This run uses the ASAP7 PDK with modified .lib files. The gates' delay, capacitance and power values were changed, so the results differ from those of the original ASAP7. The other PDK files (.lef, .gds, wire RC) are unchanged.

$ cat src/rtl/oam_dma_controller_if.sv
// Purpose : bundles the CPU-side trigger bus, the DMA read port and the OAM write port of the sprite DMA.
// Latency : wires only; no storage.
// Backpres: none here; the controller halts the CPU through oam_dma.
interface oam_dma_controller_if;
    // CPU write path (trigger) and bus phase
    logic [15:0] cpu_addr;
    logic [7:0]  cpu_data_out;
    logic        cpu_we;
    logic        cpu_rw;
    // PPU OAMADDR value captured at trigger time
    logic [7:0]  oam_base;
    // CPU halt request / busy
    logic        oam_dma;
    // DMA read port on the CPU memory bus
    logic [15:0] dma_addr;
    logic        dma_rd;
    logic [7:0]  dma_data_in;
    // OAM write port
    logic [7:0]  oam_addr;
    logic [7:0]  oam_data_in;
    logic        oam_we;

    // DMA controller side
    modport master (
        input  cpu_addr, cpu_data_out, cpu_we, cpu_rw, oam_base, dma_data_in,
        output oam_dma, dma_addr, dma_rd, oam_addr, oam_data_in, oam_we
    );

    // CPU / memory / PPU side
    modport slave (
        output cpu_addr, cpu_data_out, cpu_we, cpu_rw, oam_base, dma_data_in,
        input  oam_dma, dma_addr, dma_rd, oam_addr, oam_data_in, oam_we
    );
endinterface

$ cat src/rtl/oam_dma_controller.sv
// Purpose : sprite DMA; a CPU write to TRIGGER_ADDR copies page $XX00-$XXFF into OAM starting at OAMADDR.
// Latency : busy from the cycle after the trigger; 513 cycles (514 on odd parity) plus one per HALT wait cycle.
// Backpres: waits in HALT while the CPU is still writing (cpu_rw = 0); holds the CPU off via oam_dma while busy.
module oam_dma_controller #(
    parameter logic [15:0] TRIGGER_ADDR = 16'h4014,
    parameter int          XFER_LEN     = 256
) (
    input  logic                   clk,
    input  logic                   reset,
    oam_dma_controller_if.master   bus
);

    localparam logic [2:0] S_IDLE  = 3'd0;
    localparam logic [2:0] S_HALT  = 3'd1;
    localparam logic [2:0] S_ALIGN = 3'd2;
    localparam logic [2:0] S_READ  = 3'd3;
    localparam logic [2:0] S_WRITE = 3'd4;

    // The byte counter is 8 bits, so the last index is XFER_LEN-1 truncated to 8 bits.
    localparam logic [7:0] LAST_IDX = 8'(XFER_LEN - 1);

    logic [2:0] state_q, state_d;
    logic [7:0] page_q,  page_d;
    logic [7:0] base_q,  base_d;
    logic [7:0] idx_q,   idx_d;
    logic       parity_q;

    logic       trigger;
    assign trigger = bus.cpu_we && (bus.cpu_addr == TRIGGER_ADDR);

    // Next-state and transfer bookkeeping; triggers are only honoured from IDLE.
    always_comb begin
        state_d = state_q;
        page_d  = page_q;
        base_d  = base_q;
        idx_d   = idx_q;
        case (state_q)
            S_IDLE: begin
                if (trigger) begin
                    page_d  = bus.cpu_data_out;
                    base_d  = bus.oam_base;
                    idx_d   = 8'h00;
                    state_d = S_HALT;
                end
            end
            S_HALT: begin
                // The 6502 only honours RDY on read cycles, so wait out its writes.
                if (bus.cpu_rw) begin
                    state_d = parity_q ? S_ALIGN : S_READ;
                end
            end
            S_ALIGN: begin
                state_d = S_READ;
            end
            S_READ: begin
                state_d = S_WRITE;
            end
            S_WRITE: begin
                if (idx_q == LAST_IDX) begin
                    state_d = S_IDLE;
                end else begin
                    idx_d   = idx_q + 8'd1;
                    state_d = S_READ;
                end
            end
            default: begin
                state_d = S_IDLE;
            end
        endcase
    end

    // Output decode straight from the registered state so a reset clears every strobe the following cycle.
    always_comb begin
        bus.oam_dma     = (state_q != S_IDLE);
        bus.dma_rd      = 1'b0;
        bus.dma_addr    = 16'h0000;
        bus.oam_we      = 1'b0;
        bus.oam_addr    = 8'h00;
        bus.oam_data_in = 8'h00;
        if (state_q == S_READ) begin
            bus.dma_rd   = 1'b1;
            bus.dma_addr = {page_q, idx_q};
        end
        if (state_q == S_WRITE) begin
            bus.oam_we      = 1'b1;
            bus.oam_addr    = base_q + idx_q;
            bus.oam_data_in = bus.dma_data_in;
        end
    end

    // State registers; parity free-runs to track the get/put cycle alignment.
    always_ff @(posedge clk) begin
        if (reset) begin
            state_q  <= S_IDLE;
            page_q   <= 8'h00;
            base_q   <= 8'h00;
            idx_q    <= 8'h00;
            parity_q <= 1'b0;
        end else begin
            state_q  <= state_d;
            page_q   <= page_d;
            base_q   <= base_d;
            idx_q    <= idx_d;
            parity_q <= ~parity_q;
        end
    end

endmodule
$ cat src/flat_wrapper.sv
// flat-port wrapper written by rule: the top's interface ports become plain ports
module oam_dma_controller_flat 
#(
    parameter logic [15:0] TRIGGER_ADDR = 16'h4014,
    parameter int          XFER_LEN     = 256
)
  (clk, reset, bus_cpu_addr, bus_cpu_data_out, bus_cpu_we, bus_cpu_rw, bus_oam_base, bus_dma_data_in, bus_oam_dma, bus_dma_addr, bus_dma_rd, bus_oam_addr, bus_oam_data_in, bus_oam_we);
  oam_dma_controller_if bus_i ();
  input  logic clk;
  input  logic reset;
  input wire logic [$bits(bus_i.cpu_addr)-1:0] bus_cpu_addr;
  input wire logic [$bits(bus_i.cpu_data_out)-1:0] bus_cpu_data_out;
  input wire logic [$bits(bus_i.cpu_we)-1:0] bus_cpu_we;
  input wire logic [$bits(bus_i.cpu_rw)-1:0] bus_cpu_rw;
  input wire logic [$bits(bus_i.oam_base)-1:0] bus_oam_base;
  input wire logic [$bits(bus_i.dma_data_in)-1:0] bus_dma_data_in;
  output wire logic [$bits(bus_i.oam_dma)-1:0] bus_oam_dma;
  output wire logic [$bits(bus_i.dma_addr)-1:0] bus_dma_addr;
  output wire logic [$bits(bus_i.dma_rd)-1:0] bus_dma_rd;
  output wire logic [$bits(bus_i.oam_addr)-1:0] bus_oam_addr;
  output wire logic [$bits(bus_i.oam_data_in)-1:0] bus_oam_data_in;
  output wire logic [$bits(bus_i.oam_we)-1:0] bus_oam_we;
  assign bus_i.cpu_addr = bus_cpu_addr;
  assign bus_i.cpu_data_out = bus_cpu_data_out;
  assign bus_i.cpu_we = bus_cpu_we;
  assign bus_i.cpu_rw = bus_cpu_rw;
  assign bus_i.oam_base = bus_oam_base;
  assign bus_i.dma_data_in = bus_dma_data_in;
  assign bus_oam_dma = bus_i.oam_dma;
  assign bus_dma_addr = bus_i.dma_addr;
  assign bus_dma_rd = bus_i.dma_rd;
  assign bus_oam_addr = bus_i.oam_addr;
  assign bus_oam_data_in = bus_i.oam_data_in;
  assign bus_oam_we = bus_i.oam_we;
  oam_dma_controller #(.TRIGGER_ADDR(TRIGGER_ADDR), .XFER_LEN(XFER_LEN)) u_core (.clk(clk), .reset(reset), .bus(bus_i));
endmodule
$ cat config.mk
export PLATFORM = asap7
export DESIGN_NAME = oam_dma_controller_flat
export DESIGN_NICKNAME = d
export VERILOG_FILES = /design/src/rtl/oam_dma_controller_if.sv /design/src/rtl/oam_dma_controller.sv /design/src/flat_wrapper.sv
export SDC_FILE = /design/constraint.sdc
export NUM_CORES = 1
export LEC_CHECK = 0
export BC_NLDM_LIB_FILES = /design/modified/asap7sc7p5t_AO_RVT_FF_nldm_211120.lib /design/modified/asap7sc7p5t_INVBUF_RVT_FF_nldm_220122.lib /design/modified/asap7sc7p5t_OA_RVT_FF_nldm_211120.lib /design/modified/asap7sc7p5t_SIMPLE_RVT_FF_nldm_211120.lib /design/modified/asap7sc7p5t_SEQ_RVT_FF_nldm_220123.lib
export BUFFER_PORTS_ARGS = -buffer_cell BUFx4_ASAP7_75t_R
export CAP_MARGIN = 10
export CORE_MARGIN = 1.2
export CORE_UTILIZATION = 45
export CORNER = BC
export CTS_CLUSTER_SIZE = 14
export DETAILED_ROUTE_END_ITERATION = 10
export PLACE_DENSITY = 0.74
export SYNTH_ARGS = -nofsm -noshare
export SYNTH_HDL_FRONTEND = slang
export SYNTH_SLANG_ARGS = --single-unit
$ cat constraint.sdc
# times in ps, capacitances in fF
create_clock -name clk -period 310 [get_ports clk]
set_input_delay 31 -clock clk [delete_from_list [all_inputs] [get_ports clk]]
set_output_delay 31 -clock clk [all_outputs]
set_load 3 [all_outputs]
$ cat asap7_excerpts/config.mk
# Excerpt of asap7/config.mk
# The design's config.mk overrides what is set with ?=.
export DONT_USE_CELLS          = *x1p*_ASAP7* *xp*_ASAP7*
export DONT_USE_CELLS          += SDF* ICG*
export IO_PLACER_H             ?= M4
export IO_PLACER_V             ?= M5
export MIN_ROUTING_LAYER       ?= M2
export MIN_CLK_ROUTING_LAYER   ?= M4
export MAX_ROUTING_LAYER       ?= M7
$ cat asap7_excerpts/tech.lef
# Excerpt of asap7/lef/asap7_tech_1x_201209.lef
LAYER M1
  TYPE ROUTING ;
  DIRECTION VERTICAL ;
  PITCH 0.036 ;
  WIDTH 0.018 ;
END M1
LAYER M2
  TYPE ROUTING ;
  DIRECTION HORIZONTAL ;
  WIDTH 0.018 ;
  PITCH 0.045 0.036 ;
END M2
LAYER M3
  TYPE ROUTING ;
  DIRECTION VERTICAL ;
  PITCH 0.036 ;
  WIDTH 0.018 ;
END M3
LAYER M4
  TYPE ROUTING ;
  DIRECTION HORIZONTAL ;
  PITCH 0.048 ;
  WIDTH 0.024 ;
END M4
LAYER M5
  TYPE ROUTING ;
  DIRECTION VERTICAL ;
  PITCH 0.048 ;
  WIDTH 0.024 ;
END M5
LAYER M6
  TYPE ROUTING ;
  DIRECTION HORIZONTAL ;
  PITCH 0.064 ;
  WIDTH 0.032 ;
END M6
LAYER M7
  TYPE ROUTING ;
  DIRECTION VERTICAL ;
  PITCH 0.064 ;
  WIDTH 0.032 ;
  TYPE ROUTING ;
  DIRECTION VERTICAL ;
END M7
# Excerpt of asap7/lef/asap7sc7p5t_28_R_1x_220121a.lef
SITE asap7sc7p5t
  CLASS CORE ;
  SIZE 0.054 BY 0.270 ;
END asap7sc7p5t
$ cat asap7_excerpts/setRC.tcl
# Excerpt of asap7/setRC.tcl
# kohm/um and fF/um, for estimates until the routed wires are extracted.
set_layer_rc -layer M2 -resistance 4.62311E-02 -capacitance 1.84542E-01
set_layer_rc -layer M3 -resistance 3.63251E-02 -capacitance 1.53955E-01
set_layer_rc -layer M4 -resistance 2.03083E-02 -capacitance 1.89434E-01
set_layer_rc -layer M5 -resistance 1.93005E-02 -capacitance 1.71593E-01
set_layer_rc -layer M6 -resistance 1.18619E-02 -capacitance 1.76146E-01
set_layer_rc -layer M7 -resistance 1.25311E-02 -capacitance 1.47030E-01
set_wire_rc -signal -resistance 3.23151E-02 -capacitance 1.73323E-01
set_wire_rc -clock -resistance 5.13971E-02 -capacitance 1.44549E-01
$ cat asap7_excerpts/modified/cells.lib
/* modified .lib: these are not the original PDK's values */
/* An excerpt, not the whole library; the values are the modified ones that the flow read. It holds,
   for a selection of cell families, the type with the most total area after synthesis. Some cells
   of the worst setup path after synthesis are included. Delay tables are given for some arcs of
   that path, cut to the rows and columns near its slews and loads. Of an arc's conditions, only
   those that set its delay on the path are kept. The other tables are samples, cut to their first
   index points. Units and nominal conditions, the same in each file, are given once. Other cells,
   attributes and tables are omitted. */
/* /design/modified/asap7sc7p5t_AO_RVT_FF_nldm_211120.lib (modified) */
library (asap7sc7p5t_AO_RVT_FF_nldm_211120) {
  delay_model : table_lookup;
  capacitive_load_unit (1,ff);
  leakage_power_unit : "1pW";
  time_unit : "1ps";
  voltage_unit : "1V";
  nom_voltage : 0.77;
  lu_table_template (delay_template_7x7_x1) {
    variable_1 : input_net_transition;
    variable_2 : total_output_net_capacitance;
  }
  cell (AO32x1_ASAP7_75t_R) {
    area : 0.11664;
    leakage_power () {
      value : 78.6178;
    }
    pin (Y) {
      direction : output;
      function : "(A1 * A2 * A3) + (B1 * B2)";
      max_capacitance : 46.08;
      timing () {
        related_pin : "A1";
        timing_sense : positive_unate;
        timing_type : combinational;
        cell_rise (delay_template_7x7_x1) {
          index_1 ("5, 10");
          index_2 ("0.72, 1.44");
          values ( \
            "19.7478, 22.8994", \
            "21.3424, 24.487" \
          );
        }
      }
    }
    pin (A1) {
      direction : input;
      capacitance : 0.706035;
    }
    pin (A2) {
      direction : input;
      capacitance : 0.596566;
    }
    pin (A3) {
      direction : input;
      capacitance : 0.657159;
    }
    pin (B1) {
      direction : input;
      capacitance : 0.617104;
    }
    pin (B2) {
      direction : input;
      capacitance : 0.562723;
    }
  }
}
/* /design/modified/asap7sc7p5t_INVBUF_RVT_FF_nldm_220122.lib (modified) */
library (asap7sc7p5t_INVBUF_RVT_FF_nldm_211120) {
  lu_table_template (delay_template_7x7_x1) {
    variable_1 : input_net_transition;
    variable_2 : total_output_net_capacitance;
  }
  cell (BUFx2_ASAP7_75t_R) {
    area : 0.0729;
    leakage_power () {
      value : 114.812;
    }
    pin (Y) {
      direction : output;
      function : "A";
      max_capacitance : 92.16;
      timing () {
        related_pin : "A";
        timing_sense : positive_unate;
        timing_type : combinational;
        cell_fall (delay_template_7x7_x1) {
          index_1 ("10, 20, 40");
          index_2 ("5.76, 11.52, 23.04");
          values ( \
            "16.1941, 21.5378, 31.9125", \
            "18.6096, 23.9208, 34.2898", \
            "22.4697, 27.8507, 38.2329" \
          );
        }
      }
    }
    pin (A) {
      direction : input;
      capacitance : 0.600124;
    }
  }
  cell (INVx1_ASAP7_75t_R) {
    area : 0.04374;
    leakage_power () {
      value : 27.0714;
    }
    pin (Y) {
      direction : output;
      function : "!A";
      max_capacitance : 46.08;
      timing () {
        related_pin : "A";
        timing_sense : negative_unate;
        timing_type : combinational;
        cell_rise (delay_template_7x7_x1) {
          index_1 ("5, 10, 20");
          index_2 ("0.72, 1.44, 2.88");
          values ( \
            "4.16993, 5.75549, 8.86027", \
            "5.35659, 7.10565, 10.1964", \
            "7.03594, 9.35923, 13.0202" \
          );
        }
      }
    }
    pin (A) {
      direction : input;
      capacitance : 0.96404;
    }
  }
}
/* /design/modified/asap7sc7p5t_OA_RVT_FF_nldm_211120.lib (modified) */
library (asap7sc7p5t_OA_RVT_FF_nldm_211120) {
  lu_table_template (delay_template_7x7_x1) {
    variable_1 : input_net_transition;
    variable_2 : total_output_net_capacitance;
  }
  power_lut_template (power_template_7x7_x1) {
    variable_1 : input_transition_time;
    variable_2 : total_output_net_capacitance;
  }
  cell (OA211x2_ASAP7_75t_R) {
    area : 0.11664;
    leakage_power () {
      value : 143.93;
    }
    pin (Y) {
      direction : output;
      function : "(A1 * B * C) + (A2 * B * C)";
      max_capacitance : 92.16;
      internal_power () {
        related_pin : "C";
        when : "(!A1 * A2 * B)";
        rise_power (power_template_7x7_x1) {
          index_1 ("5, 10, 20");
          index_2 ("1.44, 2.88, 5.76");
          values ( \
            "0.246708, 0.253158, 0.263085", \
            "0.244421, 0.250652, 0.260664", \
            "0.241581, 0.246845, 0.249915" \
          );
        }
      }
    }
    pin (A1) {
      direction : input;
      capacitance : 0.703516;
    }
    pin (A2) {
      direction : input;
      capacitance : 0.741545;
    }
    pin (B) {
      direction : input;
      capacitance : 0.568122;
    }
    pin (C) {
      direction : input;
      capacitance : 0.581439;
    }
  }
  cell (OA221x2_ASAP7_75t_R) {
    area : 0.23328;
    pin (Y) {
      direction : output;
      function : "(A1 * B1 * C) + (A1 * B2 * C) + (A2 * B1 * C) + (A2 * B2 * C)";
      max_capacitance : 92.16;
      timing () {
        related_pin : "B2";
        timing_sense : positive_unate;
        timing_type : combinational;
        when : "(A1 * !A2 * !B1 * C)";
        cell_fall (delay_template_7x7_x1) {
          index_1 ("5, 10, 20, 40");
          index_2 ("1.44, 2.88");
          values ( \
            "17.1691, 19.276", \
            "18.1023, 20.2066", \
            "20.3286, 22.4255", \
            "24.8044, 26.9231" \
          );
        }
      }
    }
    pin (A1) {
      direction : input;
      capacitance : 1.25033;
    }
    pin (A2) {
      direction : input;
      capacitance : 1.33251;
    }
    pin (B1) {
      direction : input;
      capacitance : 1.22554;
    }
    pin (B2) {
      direction : input;
      capacitance : 1.31167;
    }
    pin (C) {
      direction : input;
      capacitance : 1.28128;
    }
  }
}
/* /design/modified/asap7sc7p5t_SIMPLE_RVT_FF_nldm_211120.lib (modified) */
library (asap7sc7p5t_SIMPLE_RVT_FF_nldm_250407) {
  lu_table_template (delay_template_7x7) {
    variable_1 : input_net_transition;
    variable_2 : total_output_net_capacitance;
  }
  power_lut_template (power_template_7x7) {
    variable_1 : input_transition_time;
    variable_2 : total_output_net_capacitance;
  }
  cell (AND2x2_ASAP7_75t_R) {
    area : 0.08748;
    cell_leakage_power : 128.859;
    leakage_power () {
      value : 128.859;
    }
    pin (Y) {
      direction : output;
      function : "(A * B)";
      max_capacitance : 92.16;
      timing () {
        related_pin : "B";
        timing_sense : positive_unate;
        timing_type : combinational;
        cell_rise (delay_template_7x7) {
          index_1 ("5, 10");
          index_2 ("1.44, 2.88, 5.76, 11.52");
          values ( \
            "16.881, 19.7942, 24.8032, 33.994", \
            "18.5686, 21.4692, 26.4937, 35.6866" \
          );
        }
      }
    }
    pin (A) {
      direction : input;
      capacitance : 0.712564;
    }
    pin (B) {
      direction : input;
      capacitance : 0.727034;
    }
  }
  cell (MAJx2_ASAP7_75t_R) {
    area : 0.13122;
    cell_leakage_power : 176.069;
    leakage_power () {
      value : 176.069;
    }
    pin (Y) {
      direction : output;
      function : "(A * B) + (A * C) + (B * C)";
      max_capacitance : 92.16;
      timing () {
        related_pin : "C";
        timing_sense : positive_unate;
        timing_type : combinational;
        when : "(!A * B)";
        cell_fall (delay_template_7x7) {
          index_1 ("20, 40, 80");
          index_2 ("1.44, 2.88, 5.76");
          values ( \
            "27.4646, 30.4587, 35.4197", \
            "32.1138, 35.1877, 40.238", \
            "38.8111, 42.0577, 47.2533" \
          );
        }
      }
    }
    pin (A) {
      direction : input;
      capacitance : 0.679892;
    }
    pin (B) {
      direction : input;
      capacitance : 1.28822;
    }
    pin (C) {
      direction : input;
      capacitance : 1.10937;
    }
  }
  cell (NAND2x1_ASAP7_75t_R) {
    area : 0.08748;
    cell_leakage_power : 65.7205;
    leakage_power () {
      value : 65.7205;
    }
    pin (Y) {
      direction : output;
      function : "(!A) + (!B)";
      max_capacitance : 46.08;
      timing () {
        related_pin : "A";
        timing_sense : negative_unate;
        timing_type : combinational;
        cell_rise (delay_template_7x7) {
          index_1 ("5, 10");
          index_2 ("0.72, 1.44, 2.88");
          values ( \
            "10.159, 12.7819, 17.8806", \
            "12.3061, 14.9447, 20.0781" \
          );
        }
      }
    }
    pin (A) {
      direction : input;
      capacitance : 1.51057;
    }
    pin (B) {
      direction : input;
      capacitance : 1.51277;
    }
  }
  cell (NOR2x1_ASAP7_75t_R) {
    area : 0.08748;
    cell_leakage_power : 65.5982;
    leakage_power () {
      value : 65.5982;
    }
    pin (Y) {
      direction : output;
      function : "(!A * !B)";
      max_capacitance : 46.08;
      timing () {
        related_pin : "B";
        timing_sense : negative_unate;
        timing_type : combinational;
        cell_rise (delay_template_7x7) {
          index_1 ("10, 20, 40");
          index_2 ("0.72, 1.44, 2.88");
          values ( \
            "9.85, 12.6363, 17.7492", \
            "12.2191, 15.9494, 21.9337", \
            "15.3931, 20.2418, 28.0557" \
          );
        }
      }
      internal_power () {
        related_pin : "B";
        rise_power (power_template_7x7) {
          index_1 ("5, 10");
          index_2 ("0.72, 1.44");
          values ( \
            "0.530327, 0.542583", \
            "0.516701, 0.526865" \
          );
        }
      }
    }
    pin (A) {
      direction : input;
      capacitance : 1.50343;
    }
    pin (B) {
      direction : input;
      capacitance : 1.52378;
    }
  }
  cell (OR3x1_ASAP7_75t_R) {
    area : 0.08748;
    pin (Y) {
      direction : output;
      function : "(A) + (B) + (C)";
      max_capacitance : 46.08;
      timing () {
        related_pin : "B";
        timing_sense : positive_unate;
        timing_type : combinational;
        cell_fall (delay_template_7x7) {
          index_1 ("5, 10, 20");
          index_2 ("0.72, 1.44");
          values ( \
            "20.7543, 23.5239", \
            "21.8968, 24.6592", \
            "24.2728, 27.0329" \
          );
        }
      }
    }
    pin (A) {
      direction : input;
      capacitance : 0.673306;
    }
    pin (B) {
      direction : input;
      capacitance : 0.631583;
    }
    pin (C) {
      direction : input;
      capacitance : 0.665656;
    }
  }
  cell (OR4x1_ASAP7_75t_R) {
    area : 0.10206;
    cell_leakage_power : 86.0455;
    leakage_power () {
      value : 86.0455;
    }
    pin (Y) {
      direction : output;
      function : "(A) + (B) + (C) + (D)";
      max_capacitance : 46.08;
    }
    pin (A) {
      direction : input;
      capacitance : 0.676638;
    }
    pin (B) {
      direction : input;
      capacitance : 0.632054;
    }
    pin (C) {
      direction : input;
      capacitance : 0.630704;
    }
    pin (D) {
      direction : input;
      capacitance : 0.649356;
    }
  }
  cell (XNOR2x2_ASAP7_75t_R) {
    area : 0.16038;
    cell_leakage_power : 151.278;
    leakage_power () {
      value : 151.278;
    }
    pin (Y) {
      direction : output;
      function : "(A * B) + (!A * !B)";
      max_capacitance : 92.16;
      timing () {
        related_pin : "A";
        timing_sense : non_unate;
        timing_type : combinational;
        cell_rise (delay_template_7x7) {
          index_1 ("10, 20");
          index_2 ("1.44, 2.88");
          values ( \
            "21.6718, 23.9219", \
            "23.6738, 25.921" \
          );
        }
      }
    }
    pin (A) {
      direction : input;
      capacitance : 1.27704;
    }
    pin (B) {
      direction : input;
      capacitance : 1.19692;
    }
  }
}
/* /design/modified/asap7sc7p5t_SEQ_RVT_FF_nldm_220123.lib (modified) */
library (asap7sc7p5t_SEQ_RVT_FF_nldm_220123) {
  lu_table_template (delay_template_7x7) {
    variable_1 : input_net_transition;
    variable_2 : total_output_net_capacitance;
  }
  power_lut_template (passive_power_template_7x1) {
    variable_1 : input_transition_time;
  }
  cell (DFFHQNx1_ASAP7_75t_R) {
    area : 0.2916;
    leakage_power () {
      value : 116.037;
    }
    pin (QN) {
      direction : output;
      function : "IQN";
      max_capacitance : 46.08;
      timing () {
        related_pin : "CLK";
        timing_sense : non_unate;
        timing_type : rising_edge;
        cell_fall (delay_template_7x7) {
          index_1 ("5, 10");
          index_2 ("1.44, 2.88");
          values ( \
            "37.5785, 43.6438", \
            "39.183, 45.2497" \
          );
        }
      }
    }
    pin (CLK) {
      direction : input;
      capacitance : 0.798675;
      internal_power () {
        when : "(!D * !QN)";
        fall_power (passive_power_template_7x1) {
          index_1 ("5, 10");
          values ( \
            "0.963518, 0.955741" \
          );
        }
      }
    }
    pin (D) {
      direction : input;
      capacitance : 0.950665;
    }
    ff (IQN,IQNN) {
      clocked_on : "CLK";
      next_state : "!D";
    }
  }
}
(results with the modified .lib)
## Yosys cells after proc, flatten, opt, wreduce, memory -nomap -nowiden

Index checks and enable logic that the tools add are counted.

- Add/subtract/negate cells: 2
- Eq/ne operators: 9
- Bitwise operators: 1
- Mux-type cells: 13
- Reductions and logical operators: 7

Operator list:

| operator | count |
|---|---|
| 2-to-1 mux 8 bit | 4 |
| equality test 16 x 15 -> 1 bit, second input constant | 1 |
| 2-to-1 mux 16 bit | 1 |
| one-hot mux 8 bit (2 select lines) | 1 |
| one-hot mux 3 bit (5 select lines) | 1 |
| adder 8 x 1 -> 8 bit, second input constant | 1 |
| adder 8 bit | 1 |
| equality test 8 bit, second input constant | 1 |
| equality test 3 x 2 -> 1 bit, second input constant | 2 |
| 2-to-1 mux 3 bit | 2 |
| != test 2 bit, second input constant | 2 |
| AND reduction 2 bit | 2 |
| equality test 3 x 1 -> 1 bit, second input constant | 1 |
| equality test 3 bit, second input constant | 1 |
| zero test 3 bit | 1 |
| 2-to-1 mux 1 bit | 3 |
| AND reduction 3 bit | 1 |
| nonzero test 3 bit | 1 |
| 2-to-1 mux 2 bit | 1 |
| != test 2 x 1 -> 1 bit, second input constant | 1 |
| nonzero test 2 bit | 1 |
| logical AND 1 bit | 1 |
| NOT 1 bit | 1 |

- Output and inout port bits: 35
- Logic and storage cells: 37
- Register bits after elaboration: 28

## Longest topological paths before layout

- Depth in word-level cells: 4
- Mapped depth: 8
- Gate-level depth less buffers: 7

## Worst setup path after synthesis

Ideal clock, no wire load.

- Path type: flip-flop to output port
- Start point: register u_core.idx_q[0]
- End point: output port bus_oam_addr[6]
- Cell stages (with the launch flop): 9
- Path buffers: 1
- Slack: 53.5 ps
- Arrival: 225.5 ps
- Data required time: 279.0 ps
- Cells stage by stage: DFFHQNx1 -> BUFx2 -> NOR2x1 -> FAx1 -> MAJx2 -> OA221x2 -> OR3x1 -> XNOR2x2 -> AND2x2

- Cells in the longest elaborated chain, start to end: 2

Ends and longest elaborated chain:

| what | RTL line | text |
|---|---|---|
| start, declared | oam_dma_controller.sv:25 | `logic [7:0] idx_q, idx_d;` |
| start signal, assigned | oam_dma_controller.sv:103 | `idx_q <= idx_d;` |
| adder 8 bit | oam_dma_controller.sv:86 | `bus.oam_addr = base_q + idx_q;` |
| 2-to-1 mux 8 bit | oam_dma_controller.sv:84 | `if (state_q == S_WRITE) begin` |
| end, declared | flat_wrapper.sv:20 | `output wire logic [$bits(bus_i.oam_addr)-1:0] bus_oam_addr;` |

No other way between the ends.

## Final worst setup path

- Start point: register u_core.base_q[0]
- End point: output port bus_oam_addr[6]

- Cells in the longest elaborated chain, start to end: 2

Ends and longest elaborated chain:

| what | RTL line | text |
|---|---|---|
| start, declared | oam_dma_controller.sv:24 | `logic [7:0] base_q, base_d;` |
| start signal, assigned | oam_dma_controller.sv:102 | `base_q <= base_d;` |
| adder 8 bit | oam_dma_controller.sv:86 |  |
| 2-to-1 mux 8 bit | oam_dma_controller.sv:84 |  |

No other way between the ends.

## Cells and area after synthesis, for the excerpt's cell types

Cells by type:

| cell | count | total area (um2) |
|---|---|---|
| DFFHQNx1 | 28 | 8.165 |
| OA211x2 | 19 | 2.216 |
| NOR2x1 | 24 | 2.100 |
| NAND2x1 | 22 | 1.925 |
| AND2x2 | 18 | 1.575 |
| BUFx2 | 16 | 1.166 |
| INVx1 | 19 | 0.831 |
| OR4x1 | 8 | 0.816 |
| XNOR2x2 | 5 | 0.802 |
| MAJx2 | 4 | 0.525 |
| OR3x1 | 6 | 0.525 |
| AO32x1 | 3 | 0.350 |
| OA221x2 | 1 | 0.233 |
| other types (19) | 57 | 6.415 |
| all cells | 230 | 27.644 |

## Cell delays on the worst setup path before layout

Ideal clock, no wire load.

- Path type: flip-flop to output port
- Clock arrival at the launching flip-flop: 0.0 ps

Arc by arc:

| cell | arc | edges | input slew (ps) | fanout | output load (fF) | arc delay (ps) | arrival at the output (ps) |
|---|---|---|---|---|---|---|---|
| DFFHQNx1 | CLK -> QN | rise -> fall | 0.0 | 4 | 2.60 | 40.9 | 40.9 |
| BUFx2 | A -> Y | fall -> fall | 24.5 | 10 | 10.34 | 23.7 | 64.6 |
| NOR2x1 | B -> Y | fall -> rise | 22.0 | 1 | 1.70 | 17.5 | 82.1 |
| FAx1 | CI -> CON | rise -> fall | 23.6 | 2 | 2.38 | 27.6 | 109.7 |
| MAJx2 | C -> Y | fall -> fall | 39.9 | 2 | 2.14 | 33.6 | 143.3 |
| OA221x2 | B2 -> Y | fall -> fall | 12.7 | 1 | 0.63 | 17.5 | 160.8 |
| OR3x1 | B -> Y | fall -> fall | 6.0 | 1 | 1.28 | 23.1 | 183.9 |
| XNOR2x2 | A -> Y | fall -> rise | 12.2 | 1 | 0.73 | 21.0 | 204.9 |
| AND2x2 | B -> Y | rise -> rise | 6.8 | 1 | 3.00 | 20.6 | 225.5 |

- Arrival: 225.5 ps
- Data required time: 279.0 ps
- Slack: 53.5 ps

(results with the modified .lib)
==> qor.yml <==
clock_tree:
  insertion_delay_ps: 34
  cts_setup_buffers: 0
  cts_htree_levels: 1
  path_clk_slew_ps: 43
  cts_resized: 0
  cts-buffers-inserted: 3
  cts_hold_buffers: 0
  cts_tree: "done"
  root_buffer: "BUFx2"
  cts_sinks: 28
  cts_buffer_depth: 2
worst_hold_path:
  hp-class: "primary input to register"
placed_design:
  port_buffers: 78
  place_hpwl_um: 470
  gp_congestion: 0.542
  place_ws_ps: 51.3
timing:
  setup_tns_ps: 0
  fmax_ghz: 3.31
  max_slew_margin_pct: 67.0
  setup_viol: 0
  clock-skew-final_ps: 4.42
  period_needed_ps: 302
  hold_viol: 0
  setup_ws_ps: 8.27
  timing.final.crit_share_pct: 97.3
  finalMaxSlewViolations: 0
  tightest_slew_ps: 106
  rsz0062_at_grt: "no"
pwr:
  powerDensity_nw_per_um2: 7760
  totalPowerFinal_uw: 284
  ir_worst_vdd_uv: 3310
  power.leakage_uw: 0.0301
yosys:
  yosysTopAreaCell: "DFFHQNx1"
  syn_nets: 275
  synth.distinct_cells: 32
  synth_top_area_share_pct: 29.5
  synthFlopType: "DFFHQNx1"
  ys_ff_latch: 28
  synth.yosys.seq_area_share_pct: 29.5
  synth_area_per_cell_um2: 0.120
  ys_async_sr_fraction_pct: 0
  netlist_area_um2: 27.6
  synth_warnings: 1
  synth_area_leaders: "DFFHQNx1 30%, OA211x2 8.0%, NOR2x1 7.6%"
  netlist_instances: 230
global_route:
  overflow: 0
  grt_max_degree: 29
  grt_util_all_layers_pct: 6.89
  grt_pass1_wl_um: 929
  grt_pass1_vias: 2062
floorplanning:
  ios: 79
  initial_core_util_pct: 47.0
  dieArea_um2: 105
  core_area_um2: 58.8
  num_rows: 28
  die_w_um: 10.2
  die_h_um: 10.2
worst_setup_path:
  worstPathMaxFanout: 4
  worstSetupPathType: "register to primary output"
  critical_path_buf_inv_count: 1
  startpoint_type: "register"
  cp_top_family: "adder cells"
  critical_path.slowest_cell: "DFFHQNx1"
  cp_data_arrival_time_ps: 271
  cp_cell_sequence: "NOR2x1 > FAx1 > MAJx2 > OA221x2 > OR3x1 > XNOR2x2 > AND2x2 > BUFx4"
  critPathCaptureType: "primary output"
  worst_ep_required_time_ps: 279
  slowest_delay_ps: 60
routing:
  drt_iter0_markers: 61
  firstDrtPassIters: 2
  wl_m2_um: 230
  vias_per_cell: 6.09
  drc_errors: 0
  wl_m4_um: 78
  wirelength_um: 574
  highest_layer: "M5"
  wl_m3_um: 240
  dr_total_vias: 2162
  wl_per_cell_um: 1.62
  ant_nets: 0
cells_and_area:
  syn_to_final_growth_pct: 32.3
  layout_commonest_cell: "BUFx4"
  final_nets: 345
  layout_common_cells: "78 x BUFx4, 28 x DFFHQNx1, 24 x NOR2x1"
  antenna_cells: 0
  drive_above_1_share_pct: 55.2
run:
  max-cap-violations: 0
outcome:
  status: "complete, no violations"
[logic make-up (layout without fill, tap and decap cells)]
kind of cell	count (synthesis)	in the layout	share of synthesized area [%]
compound gates	46	46	19.5
xor+xnor	10	10	5.80
fa+ha+maj	5	5	2.64
buf+inv	41	110	9.55
flops	28	28	29.5
simple gates	100	100	33.0
[power breakdown]
group          leakage [µW]  switching, µW  internal, µW  total, µW
sequential          0.00355          0.230           179        180
clock              0.000213           61.0          16.4       77.4
combinational        0.0264           7.37          19.6       27.0
total                0.0301           68.6           215        284
[final timing paths]
kind	startpoint	cells after the start	endpoint	slack [ps]
max	u_core.base_q[0]$_SDFFE_PP0P_	8	bus_oam_addr[6]	8
min	bus_oam_base[3]	2	u_core.base_q[3]$_SDFFE_PP0P_	6
max reg2reg	u_core.idx_q[2]$_SDFFE_PP0P_	5	u_core.idx_q[2]$_SDFFE_PP0P_	66
min reg2reg	u_core.parity_q$_SDFF_PP0_	1	u_core.parity_q$_SDFF_PP0_	50
[final cells by class]
type / count / area (µm²)
Clock inverter: 1 / 0.0729
Tap cell: 56 / 1.63
Inverter: 19 / 0.831
Sequential cell: 28 / 8.16
Fill cell: 329 / 22.2
Multi-Input combinational cell: 161 / 16.8
Clock buffer: 3 / 0.219
Timing Repair Buffer: 87 / 8.81
[synth_stat cells, types with 2 or more instances]
| master | instances |
|---|---|
| AOI21x1 | 3 |
| NOR2x1 | 24 |
| OR5x1 | 3 |
| BUFx2 | 16 |
| OA21x2 | 10 |
| OR2x2 | 6 |
| MAJx2 | 4 |
| AND3x1 | 9 |
| AO21x2 | 2 |
| INVx1 | 19 |
| OAI21x1 | 4 |
| DFFHQNx1 | 28 |
| BUFx6f | 2 |
| NAND2x1 | 22 |
| XOR2x2 | 5 |
| OR4x1 | 8 |
| BUFx3 | 4 |
| XNOR2x2 | 5 |
| OA211x2 | 19 |
| AND2x2 | 18 |
| AO32x1 | 3 |
| OR3x1 | 6 |
[layer usage]
layer | vias up | track usage, %
M7 | - | 0
M6 | 0 | 0
M5 | 0 | 2.52
M4 | 25 | 4.02
M3 | 126 | 12.2
M2 | 1100 | 15.2
M1 | 911 | -
[worst register-to-register path, stage by stage, from the launching register on]
cell and delay (ps):
DFFHQNx1 76, OR5x1 55, OR3x2 36, OAI21x1 17, AND2x4 25, AO221x1 28
[stage by stage]
stage	cells	area, µm²	hold slack (ps)	utilization (%)
floorplan	230	27.6	37.0	-
global placement	351	36.3	47.8	61.7
detailed placement	351	36.3	48.3	61.7
finish	355	36.6	5.59	62.2
global route	355	36.6	4.89	62.2
CTS	355	36.6	8.43	62.2
[state kept, by name, indices dropped and copies added, names as in the netlist]
register / flops
u_core.state_q: 3
u_core.base_q: 8
u_core.page_q: 8
u_core.idx_q: 8
u_core.parity_q: 1
Note: power is estimated with default switching activity, not from simulation.
